==> config.mk <==
export PLATFORM = asap7
export DESIGN_NAME = dmtd_meas_ctrl
export DESIGN_NICKNAME = d
export VERILOG_FILES = /design/src/rtl/dmtd_meas_ctrl.sv
export SDC_FILE = /design/constraint.sdc
export NUM_CORES = 1
export LEC_CHECK = 0
export BUFFER_PORTS_ARGS = -buffer_cell BUFx2_ASAP7_75t_R
export CAP_MARGIN = 20
export CORE_ASPECT_RATIO = 1.25
export CORE_MARGIN = 1.2
export CORE_UTILIZATION = 65
export CORNER = TC
export CTS_BUF_LIST = BUFx2_ASAP7_75t_R BUFx4_ASAP7_75t_R BUFx8_ASAP7_75t_R
export DETAILED_ROUTE_END_ITERATION = 8
export HOLD_SLACK_MARGIN = 6.0
export PLACE_DENSITY = 0.86
export SLEW_MARGIN = 0
export SYNTH_ARGS = -nofsm -noshare
export SYNTH_HDL_FRONTEND = slang
export SYNTH_SLANG_ARGS = --single-unit
==> constraint.sdc <==
# times in ps, capacitances in fF
create_clock -name clk -period 1490 [get_ports clk]
set_input_delay 298 -clock clk [delete_from_list [all_inputs] [get_ports clk]]
set_output_delay 298 -clock clk [all_outputs]
set_load 5 [all_outputs]
==> src/rtl/dmtd_meas_ctrl.sv <==
// DMTD measurement sequencer: times beat_a->beat_b phase and beat_a period, averages 2^n periods.
// Optional DMTD_DEGLITCH_EN: edges need 2 low samples then 2 high samples (1 extra cycle latency).
module dmtd_meas_ctrl #(
  parameter int unsigned CNT_W        = 16,
  parameter int unsigned TIMEOUT_CYC  = 60000,
  parameter int unsigned AVG_MAX_LOG2 = 7
) (
  input  logic             clk,
  input  logic             rst,
  input  logic             beat_a,
  input  logic             beat_b,
  input  logic             start,
  input  logic [2:0]       avg_log2,
  output logic             busy,
  output logic             res_valid,
  input  logic             res_ready,
  output logic [CNT_W-1:0] phase_avg,
  output logic [CNT_W-1:0] period_avg,
  output logic [1:0]       err
);
  localparam int unsigned ACC_W = CNT_W + AVG_MAX_LOG2;
  localparam int unsigned SMP_W = AVG_MAX_LOG2 + 1;
  localparam logic [CNT_W-1:0] TimeoutCnt = CNT_W'(TIMEOUT_CYC);

  typedef enum logic [1:0] {StIdle, StWaitA, StMeas, StDone} state_e;

  logic rise_a, rise_b;

`ifdef DMTD_DEGLITCH_EN
  // [0] is the newest registered sample
  logic [2:0] hist_a_q, hist_a_d, hist_b_q, hist_b_d;

  always_comb begin
    hist_a_d = {hist_a_q[1:0], beat_a};
    hist_b_d = {hist_b_q[1:0], beat_b};
  end

  always_ff @(posedge clk or posedge rst) begin
    if (rst) begin
      hist_a_q <= '0;
      hist_b_q <= '0;
    end else begin
      hist_a_q <= hist_a_d;
      hist_b_q <= hist_b_d;
    end
  end

  assign rise_a = beat_a & hist_a_q[0] & ~hist_a_q[1] & ~hist_a_q[2];
  assign rise_b = beat_b & hist_b_q[0] & ~hist_b_q[1] & ~hist_b_q[2];
`else
  logic beat_a_q, beat_a_d, beat_b_q, beat_b_d;

  always_comb begin
    beat_a_d = beat_a;
    beat_b_d = beat_b;
  end

  always_ff @(posedge clk or posedge rst) begin
    if (rst) begin
      beat_a_q <= 1'b0;
      beat_b_q <= 1'b0;
    end else begin
      beat_a_q <= beat_a_d;
      beat_b_q <= beat_b_d;
    end
  end

  assign rise_a = beat_a & ~beat_a_q;
  assign rise_b = beat_b & ~beat_b_q;
`endif

  state_e           state_q, state_d;
  logic [CNT_W-1:0] cnt_q, cnt_d;
  logic             got_b_q, got_b_d;
  logic [ACC_W-1:0] phase_acc_q, phase_acc_d;
  logic [ACC_W-1:0] period_acc_q, period_acc_d;
  logic [SMP_W-1:0] smp_q, smp_d;
  logic [2:0]       n_q, n_d;
  logic [1:0]       err_q, err_d;
  logic [CNT_W-1:0] phase_avg_q, phase_avg_d;
  logic [CNT_W-1:0] period_avg_q, period_avg_d;
  logic [SMP_W-1:0] smp_tgt;
  logic             enter_done;

  assign smp_tgt = SMP_W'(1) << n_q;

  // cnt holds cycles elapsed since the qualifying edge; the register reads 1 the cycle after it
  always_comb begin
    state_d      = state_q;
    cnt_d        = cnt_q;
    got_b_d      = got_b_q;
    phase_acc_d  = phase_acc_q;
    period_acc_d = period_acc_q;
    smp_d        = smp_q;
    n_d          = n_q;
    err_d        = err_q;
    phase_avg_d  = phase_avg_q;
    period_avg_d = period_avg_q;
    enter_done   = 1'b0;

    case (state_q)
      StIdle: begin
        if (start) begin
          n_d          = (32'(avg_log2) > AVG_MAX_LOG2) ? 3'(AVG_MAX_LOG2) : avg_log2;
          phase_acc_d  = '0;
          period_acc_d = '0;
          smp_d        = '0;
          err_d        = '0;
          got_b_d      = 1'b0;
          cnt_d        = CNT_W'(1);
          state_d      = StWaitA;
        end
      end
      StWaitA: begin
        if (rise_a) begin
          cnt_d   = CNT_W'(1);
          got_b_d = 1'b0;
          state_d = StMeas;
        end else if (cnt_q >= TimeoutCnt) begin
          err_d[0]   = 1'b1;
          enter_done = 1'b1;
        end else begin
          cnt_d = cnt_q + CNT_W'(1);
        end
      end
      StMeas: begin
        if (cnt_q < TimeoutCnt) begin
          cnt_d = cnt_q + CNT_W'(1);
        end
        // Phase is taken before the period closes so a coincident edge gives phase == period
        if (rise_b && !got_b_q) begin
          phase_acc_d = phase_acc_q + ACC_W'(cnt_q);
          got_b_d     = 1'b1;
        end
        if (rise_a) begin
          if (!got_b_q && !rise_b) begin
            err_d[1]   = 1'b1;
            enter_done = 1'b1;
          end else begin
            period_acc_d = period_acc_q + ACC_W'(cnt_q);
            smp_d        = smp_q + SMP_W'(1);
            cnt_d        = CNT_W'(1);
            got_b_d      = 1'b0;
            if (smp_d == smp_tgt) begin
              enter_done = 1'b1;
            end
          end
        end else if (cnt_q >= TimeoutCnt) begin
          err_d[0]   = 1'b1;
          enter_done = 1'b1;
        end
      end
      StDone: begin
        if (res_ready) begin
          state_d = StIdle;
        end
      end
      default: state_d = StIdle;
    endcase

    if (enter_done) begin
      state_d      = StDone;
      phase_avg_d  = CNT_W'(phase_acc_d >> n_q);
      period_avg_d = CNT_W'(period_acc_d >> n_q);
    end
  end

  always_ff @(posedge clk or posedge rst) begin
    if (rst) begin
      state_q      <= StIdle;
      cnt_q        <= '0;
      got_b_q      <= 1'b0;
      phase_acc_q  <= '0;
      period_acc_q <= '0;
      smp_q        <= '0;
      n_q          <= '0;
      err_q        <= '0;
      phase_avg_q  <= '0;
      period_avg_q <= '0;
    end else begin
      state_q      <= state_d;
      cnt_q        <= cnt_d;
      got_b_q      <= got_b_d;
      phase_acc_q  <= phase_acc_d;
      period_acc_q <= period_acc_d;
      smp_q        <= smp_d;
      n_q          <= n_d;
      err_q        <= err_d;
      phase_avg_q  <= phase_avg_d;
      period_avg_q <= period_avg_d;
    end
  end

  assign busy       = (state_q != StIdle);
  assign res_valid  = (state_q == StDone);
  assign phase_avg  = phase_avg_q;
  assign period_avg = period_avg_q;
  assign err        = err_q;

endmodule

==> metrics.md, run 1 <==
| Metric | Value |
|---|---|
| Fin crit period | ~650 ps |
| Critical Path RT | around 1500 ps |
| Post-Route Utilization | 0.691 |
| Hold Startpoint | period_avg[1] |
| Worst Path Class, Setup | in -> reg |
| Initial Utilization | 0.661 |
| Cell depth of the worst hold path | 1 |
| Chip width | ~16 µm |
| Site Rows | 63 |
| Largest family of logic cells by synthesized area | compound AO/OA/AOI/OAI gates |
| Pleak | ~120 nW |
| Sinks on the clock net | between 100 and 150 |
| Xor and xnor area share after synthesis | 0.0533 |
| Number of global-route vias before repair | 10400 |
| Post-synthesis adder-cell area fraction | 0.0154 |
| TritonCTS clock tree | done |
| Dpl hpwl | 2590 µm |
| Share of post-route cells with drive strength above 1 | 0.323 |
| Top FF cell, synth | DFFASRHQNx1 |
| Top-area cell type share of the netlist area | 0.275 |
| CP Cell Sequence | BUFx2 > NAND2x1 > AOI21x1 > NAND2x1 > OR4x1 > AO31x2 > OA211x2 > AO21x1 > OA21x2 > AOI21x1 > AO22x1 |
| Ys Warns | 1 |
| Final worst-path setup slack | roughly 840 ps |
| Cts hold-fix bufs | 0 |
| Max-slew violations | 0 |
| Cells after Synth | around 1200 |
| Crit share post-route | 0.439 |
| Avg WL per Cell | between 2 and 2.5 µm |
| Drt drc | 0 |
| Worst-Margin Slew | 268 ps |
| Yosys reg bits | approximately 110 |
| Largest net degree at the start of global routing | 58 |
| Clk_skew | between 5 and 6 ps |
| Resize count post-CTS | 0 |
| WP data arrival | approximately 710 ps |
| Final setup fails | 0 |
| Biggest area consumer among synthesized cells | DFFASRHQNx1 |
| RSZ-0062 raised after global routing | no |
| Max transition margin | 0.161 |
| Crit Reg-Reg Endpoint | period_avg[1] |
| Final nets | ~1300 |
| Final hold slack | roughly 56 ps |
| All-layer global routing usage | 0.128 |
| Via count | 11900 |
| Filler cells | around 1200 |
| Area growth syn-to-layout | 4.50% |
| Post-synthesis compound-gate area fraction | 0.339 |
| FF-to-FF Start | n_q[0] |
| Worst Reg-to-Reg Cells | 9 |
| Vias per Instance | about 8.5 |
| Clock Pin Slew Worst Setup and Hold Paths | 31 ps |
| CP max stage cell | NAND2x1 |
| Root buf cell | BUFx4 |
| Worst min path class | reg -> reg |
| Antenna cells | 0 |
| PD cells | roughly 3200 mW/mm² |
| Final wirelength | 3420 µm |
| Status | finished clean |
| Clock buffer depth | 2 |
| Worst Setup Start Kind | input pin |
| Post-synthesis simple-gate area fraction | 0.238 |
| Post-synth cell types | between 40 and 50 |
| Place WS | 767 ps |
| Post-CTS Setup Repair Bufs | 0 |
| Top post-synthesis cells by area | DFFASRHQNx1 28%, AO21x1 4.3%, OA21x2 4.2% |
| Antenna Nets Post-Route | 0 |
| Worst vdd ir | roughly 1.8 mV |
| First-pass GRT wire length | about 5300 µm |
| Clock latency on the worst-skew pair | roughly 70 ps |
| Critical-path maximum fanout | 21 |
| WL M2 | around 1100 µm |
| Sequential area share after synthesis | 0.275 |
| GPL Wtd Cong | 0.589 |
| WL M4 | 388 µm |
| Total power draw | roughly 0.52 mW |
| Max incr delay on CP | around 83 ps |
| CP Capture Type | flop |
| Destination of the worst hold path | period_avg[1] |
| Max Clk Rate | about 1500 MHz |
| Synth Cell Area | approximately 150 µm² |
| Die ar. | around 320 µm² |
| Final Hold Fails | 0 |
| Setup TNS | 0 ps |
| Synthesized area per cell | roughly 0.13 µm² |
| GRT overflow | 0 |
| Initial DRT Pass Iterations | 4 |
| I/O pins | 45 |
| WL M3 | around 1900 µm |
| Core area | 233 µm² |
| Initial drt markers | between 200 and 300 |
| Reg2Reg Setup Slack | 891 ps |
| H-tree levels | 3 |
| IO buf count | between 40 and 50 |
| Total CTS buffers | 9 |
| Async S/R FF share, synth | 1.00 |
| Chip height | 19.6 µm |
| Max-cap violations | 0 |
-- flip-flops by register name, indices dropped and copies added, names as in the netlist --
| signal | count |
|---|---|
| cnt_q | 16 |
| smp_q | 8 |
| phase_acc_q | 23 |
| beat_a_q | 1 |
| state_q | 2 |
| n_q | 3 |
| period_avg | 16 |
| err | 2 |
| period_acc_q | 23 |
| got_b_q | 1 |
| beat_b_q | 1 |
| phase_avg | 16 |
-- through the flow --
step / instances / cell area (µm²)
finish: 1399 / 161
global route: 1399 / 161
CTS: 1399 / 161
detailed placement: 1385 / 160
global placement: 1384 / 159
floorplan: 1300 / 159
-- logic make-up after synthesis --
logic type               count (synthesis)
buffers and inverters                  206
flip-flops                             112
XOR/XNOR                                51
AND/OR/NAND/NOR                        395
other                                    1
AO/OA/AOI/OAI                          407
adder cells (fa/ha/maj)                 17
-- final cells by class --
class                           instances  area, µm²  area share
Clock buffer                           12       1.34     0.00832
Clock inverter                          2      0.190     0.00118
Inverter                              113       4.99      0.0309
Multi-Input combinational cell        870       99.6       0.618
Sequential cell                       112       42.5       0.263
Tap cell                              126       3.67      0.0228
Tie cell                              112       4.90      0.0304
Timing Repair Buffer                   52       4.02      0.0250
-- layer usage --
metal | vias to the layer above | global-route usage | share of wire
M3 | 908 | 0.294 | 0.55
M5 | 0 | 0.0271 | 0.022
M6 | 0 | 0 | 0
M1 | 4328 | - | -
M2 | 6585 | 0.274 | 0.32
M4 | 76 | 0.0190 | 0.11
M7 | - | 0 | 0
-- worst max path at each step --
stage               startpoint        endpoint  slack (ps)  depth (start not counted)
floorplan               beat_a  period_avg[15]         869                         10
global placement        beat_a   period_avg[8]         771                         11
detailed placement      beat_a   period_avg[8]         767                         11
CTS                      start   period_avg[8]         846                         11
global route            beat_a   period_avg[8]         829                         11
finish                  beat_a   period_avg[8]         836                         11
-- worst max-delay path, delay by kind of cell --
family,cells,cell delay (ps)
compound gates,7,211
buf+inv,1,22
simple gates,3,166
-- cell usage in the layout, fill, tap and decap left out, types with 9 or more instances in the layout --
master,Yosys,final
NOR2x1,43,43
DFFASRHQNx1,112,112
BUFx4,0,9
AO21x1,76,76
AND3x1,36,36
OA21x2,64,64
BUFx2,82,45
AOI21x1,28,28
AND2x2,71,71
AOI221x1,17,17
TIEHIx1,1,112
AOI22x1,9,9
AOI211x1,22,22
OR3x1,63,63
OR2x2,49,49
AO32x1,11,11
AO221x1,13,13
XOR2x2,21,21
XNOR2x2,27,27
OAI21x1,46,46
AND4x1,16,16
OA211x2,46,46
OR4x1,24,24
NAND2x1,61,61
MAJx2,15,15
AO22x1,11,11
INVx1,112,111
NAND3x1,11,11
OAI22x1,16,16
OA22x2,9,9
-- synth_stat cells (5+ instances only) --
cell type      n
OR4x1         24
OA21x2        64
AO32x1        11
OR3x1         63
AND3x1        36
XOR2x2        21
BUFx2         82
AND5x1         6
MAJx2         15
OA222x2        6
AND4x1        16
AO31x2         8
AO22x1        11
AO221x1       13
AOI22x1        9
OA211x2       46
AO211x2        8
OA31x2         6
XNOR2x2       27
NAND2x1       61
OR2x2         49
OAI21x1       46
AO222x2        7
NOR3x1         5
AO21x1        76
AND2x2        71
DFFASRHQNx1  112
NOR2x1        43
AOI21x1       28
AOI211x1      22
OR5x1          8
OAI22x1       16
BUFx3          5
OA22x2         9
AOI221x1      17
NAND3x1       11
INVx1        112
-- report_power, final --
part / internal [mW] / total (mW) / switching, mW
clock network: 0.0169 / 0.0458 / 0.0289
registers: 0.105 / 0.139 / 0.0340
logic: 0.143 / 0.339 / 0.195
total: 0.265 / 0.523 / 0.258
Power figures use the tool's default switching activity.
==> run 2: changes to the inputs <==
--- a/config.mk
+++ b/config.mk
@@ -9,12 +9,12 @@
 export CAP_MARGIN = 20
 export CORE_ASPECT_RATIO = 1.25
 export CORE_MARGIN = 1.2
-export CORE_UTILIZATION = 65
+export CORE_UTILIZATION = 64
 export CORNER = TC
 export CTS_BUF_LIST = BUFx2_ASAP7_75t_R BUFx4_ASAP7_75t_R BUFx8_ASAP7_75t_R
 export DETAILED_ROUTE_END_ITERATION = 8
 export HOLD_SLACK_MARGIN = 6.0
-export PLACE_DENSITY = 0.86
+export PLACE_DENSITY = 0.85
 export SLEW_MARGIN = 0
 export SYNTH_ARGS = -nofsm -noshare
 export SYNTH_HDL_FRONTEND = slang
==> constraint.sdc (replaced) <==
# times in ps, capacitances in fF
create_clock -name clk -period 673 [get_ports clk]
set_input_delay 134.6 -clock clk [delete_from_list [all_inputs] [get_ports clk]]
set_output_delay 134.6 -clock clk [all_outputs]
set_load 5 [all_outputs]
==> metrics.md, run 2 (same netlist as run 1, synthesis figures left out) <==
| Metric | Value |
|---|---|
| Status | finished clean |
| WL M3 | 1830 µm (-2.2%) |
| Resize count post-CTS | 0 (unchanged) |
| Hold Startpoint | period_avg[1] |
| CP max stage cell | DFFASRHQNx1 |
| RSZ-0062 raised after global routing | no |
| GRT overflow | 0 (unchanged) |
| DR top layer | M5 |
| Post-CTS Setup Repair Bufs | 0 (unchanged) |
| Reg2Reg Setup Slack | 123 ps (-768 ps) |
| Fin crit period | around 550 ps |
| GPL Wtd Cong | 0.602 (+2.3%) |
| Place WS | 131 ps (-635 ps) |
| Cts hold-fix bufs | 0 (unchanged) |
| Chip height | 19.8 µm (+0.68%) |
| Die ar. | 322 µm² (+1.3%) |
| Total CTS buffers | 9 (unchanged) |
| Worst-Margin Slew | 234 ps (-34.1 ps) |
| Pleak | 123 nW (+1.4%) |
| Destination of the worst hold path | period_avg[1] |
| Worst min path class | reg -> reg |
| Max-cap violations | 0 (unchanged) |
| Crit Reg-Reg Endpoint | period_avg[11] |
| Max Clk Rate | 1820 MHz |
| Part of the power in registers | 0.261 (-0.004) |
| Internal power | 0.584 mW (+120%) |
| Clock network fraction of total power | 0.084 (-0.004) |
| Final Hold Fails | 0 (unchanged) |
| Antenna cells | 0 (unchanged) |
| Via count | 12000 (+1.3%) |
| Core area | 235 µm² (+0.79%) |
| Root buf cell | BUFx4 |
| Cell depth of the worst hold path | 1 (unchanged) |
| Worst path depth | 10 (-1) |
| Clock buffer depth | 2 (unchanged) |
| Chip width | 16.3 µm (+0.66%) |
| WL M4 | 425 µm (+9.5%) |
| CP Capture Type | flop |
| Final worst-path setup slack | 123 ps (-712 ps) |
| Max transition margin | 0.268 (+0.106) |
| Delay-heaviest family, CP | compound AO/OA/AOI/OAI gates |
| Final nets | 1295 (+1.1%) |
| Max-slew violations | 0 (unchanged) |
| WP data arrival | 601 ps (-104 ps) |
| Setup TNS | 0 ps (unchanged) |
| Initial drt markers | 270 (-7.8%) |
| Switching portion of total power | 0.496 (+0.00344) |
| Logic pwr share | 0.654 (+0.007) |
| Clk_skew | 6.73 ps (+1.40 ps) |
| Top flop regs | period_acc_q: 23 flops, phase_acc_q: 23 flops |
| Worst vdd ir | 3.86 mV (+110%) |
| Max incr delay on CP | 134 ps (+50 ps) |
| Critical Path RT | 724 ps (-816 ps) |
| WL M2 | 1110 µm (+3.5%) |
| Antenna Nets Post-Route | 0 (unchanged) |
| Worst Setup Start Kind | flop |
| Initial DRT Pass Iterations | 4 (unchanged) |
| All-layer global routing usage | 0.129 (+0.00177) |
| Crit share post-route | 0.817 |
| CP Buf/Inv Count | 0 (-1) |
| Most frequent cells in the layout | 112 x DFFASRHQNx1, 112 x TIEHIx1, 111 x INVx1 |
| IO buf count | 44 (unchanged) |
| H-tree levels | 3 (unchanged) |
| FF-to-FF Start | cnt_q[5] |
| Worst Path Class, Setup | reg -> reg |
| Worst setup path start | cnt_q[5] |
| Avg WL per Cell | 2.45 µm (+0.56%) |
| Share of post-route cells with drive strength above 1 | 0.331 (+0.00789) |
| Final setup fails | 0 (unchanged) |
| Clock latency on the worst-skew pair | 72 ps (+2 ps) |
| Area growth syn-to-layout | 5.17% |
| Sinks on the clock net | 112 (unchanged) |
| First-pass GRT wire length | 5420 µm (+2.9%) |
| I/O pins | 45 (unchanged) |
| Drt drc | 0 (unchanged) |
| Net switching power | 0.576 mW (+120%) |
| Initial Utilization | 0.656 (-0.00516) |
| Worst Reg-to-Reg Cells | 10 (+1) |
| Critical-path maximum fanout | 17 (-19%) |
| Final wirelength | 3470 µm (+1.6%) |
| Dpl hpwl | 2660 µm (+2.4%) |
| Site Rows | 63 (unchanged) |
| PD cells | 7150 mW/mm² (+120%) |
| Vias per Instance | 8.52 (+0.18%) |
| CP Cell Sequence | XOR2x1 > AND4x1 > AOI211x1 > OA221x2 > XOR2x2 > OR3x1 > AND3x2 > AO222x2 > OR2x2 > AOI221x1 |
| Number of global-route vias before repair | 10600 (+2.3%) |
| Clock Pin Slew Worst Setup and Hold Paths | 33 ps (+2 ps) |
| Largest net degree at the start of global routing | 93 (+60%) |
| TritonCTS clock tree | done |
## run 2: changes by cell type in the layout (fill, tap and decap cells not counted)
cell	previous run	this run
BUFx6f	0	1
INVx4	1	2
INVx2	1	2
BUFx8	2	0
INVx3	1	2
BUFx3	7	21
BUFx10	1	0
## run 2: how the worst max path moves through the flow
stage          slack [ps]        endpoint
4_1_cts               129  period_avg[11]
5_1_grt               108   phase_avg[12]
3_3_place_gp          135  period_avg[11]
2_1_floorplan         163  period_avg[15]
6_report              123  period_avg[11]
3_5_place_dp          131  period_avg[11]
## run 2: power by group through the flow
stage,combinational [mW],sequential (mW),clock (mW)
final,0.759,0.303,0.0979
after global routing,0.786,0.308,0.103
after CTS,0.753,0.302,0.0984
after detailed placement,0.752,0.307,0
after global placement,0.745,0.307,0
after floorplan,0.676,0.282,0
## run 2: metrics by stage
step | util | hold WS, ps | cell area (µm²) | cells | total power, mW
2_1_floorplan | - | 54.8 | 159 | 1300 | 0.959
3_3_place_gp | 0.684 | 57.1 | 161 | 1399 | 1.05
3_5_place_dp | 0.684 | 57.8 | 161 | 1399 | 1.06
4_1_cts | 0.690 | 56.1 | 162 | 1414 | 1.15
5_1_grt | 0.690 | 58.3 | 162 | 1414 | 1.20
6_report | 0.690 | 56.1 | 162 | 1414 | 1.16
## run 2: layout make-up
type	count	area, µm²
Timing Repair Buffer	66	5.19
Inverter	113	4.99
Sequential cell	112	42.5
Multi-Input combinational cell	870	99.6
Clock inverter	5	0.408
Tie cell	112	4.90
Tap cell	126	3.67
Fill cell	1260	72.9
Clock buffer	10	0.991
## run 2: layer usage
metal	vias to the layer above	track usage
M7	-	0
M6	0	0
M5	0	0.0321
M4	67	0.0196
M3	960	0.286
M2	6663	0.287
M1	4356	-
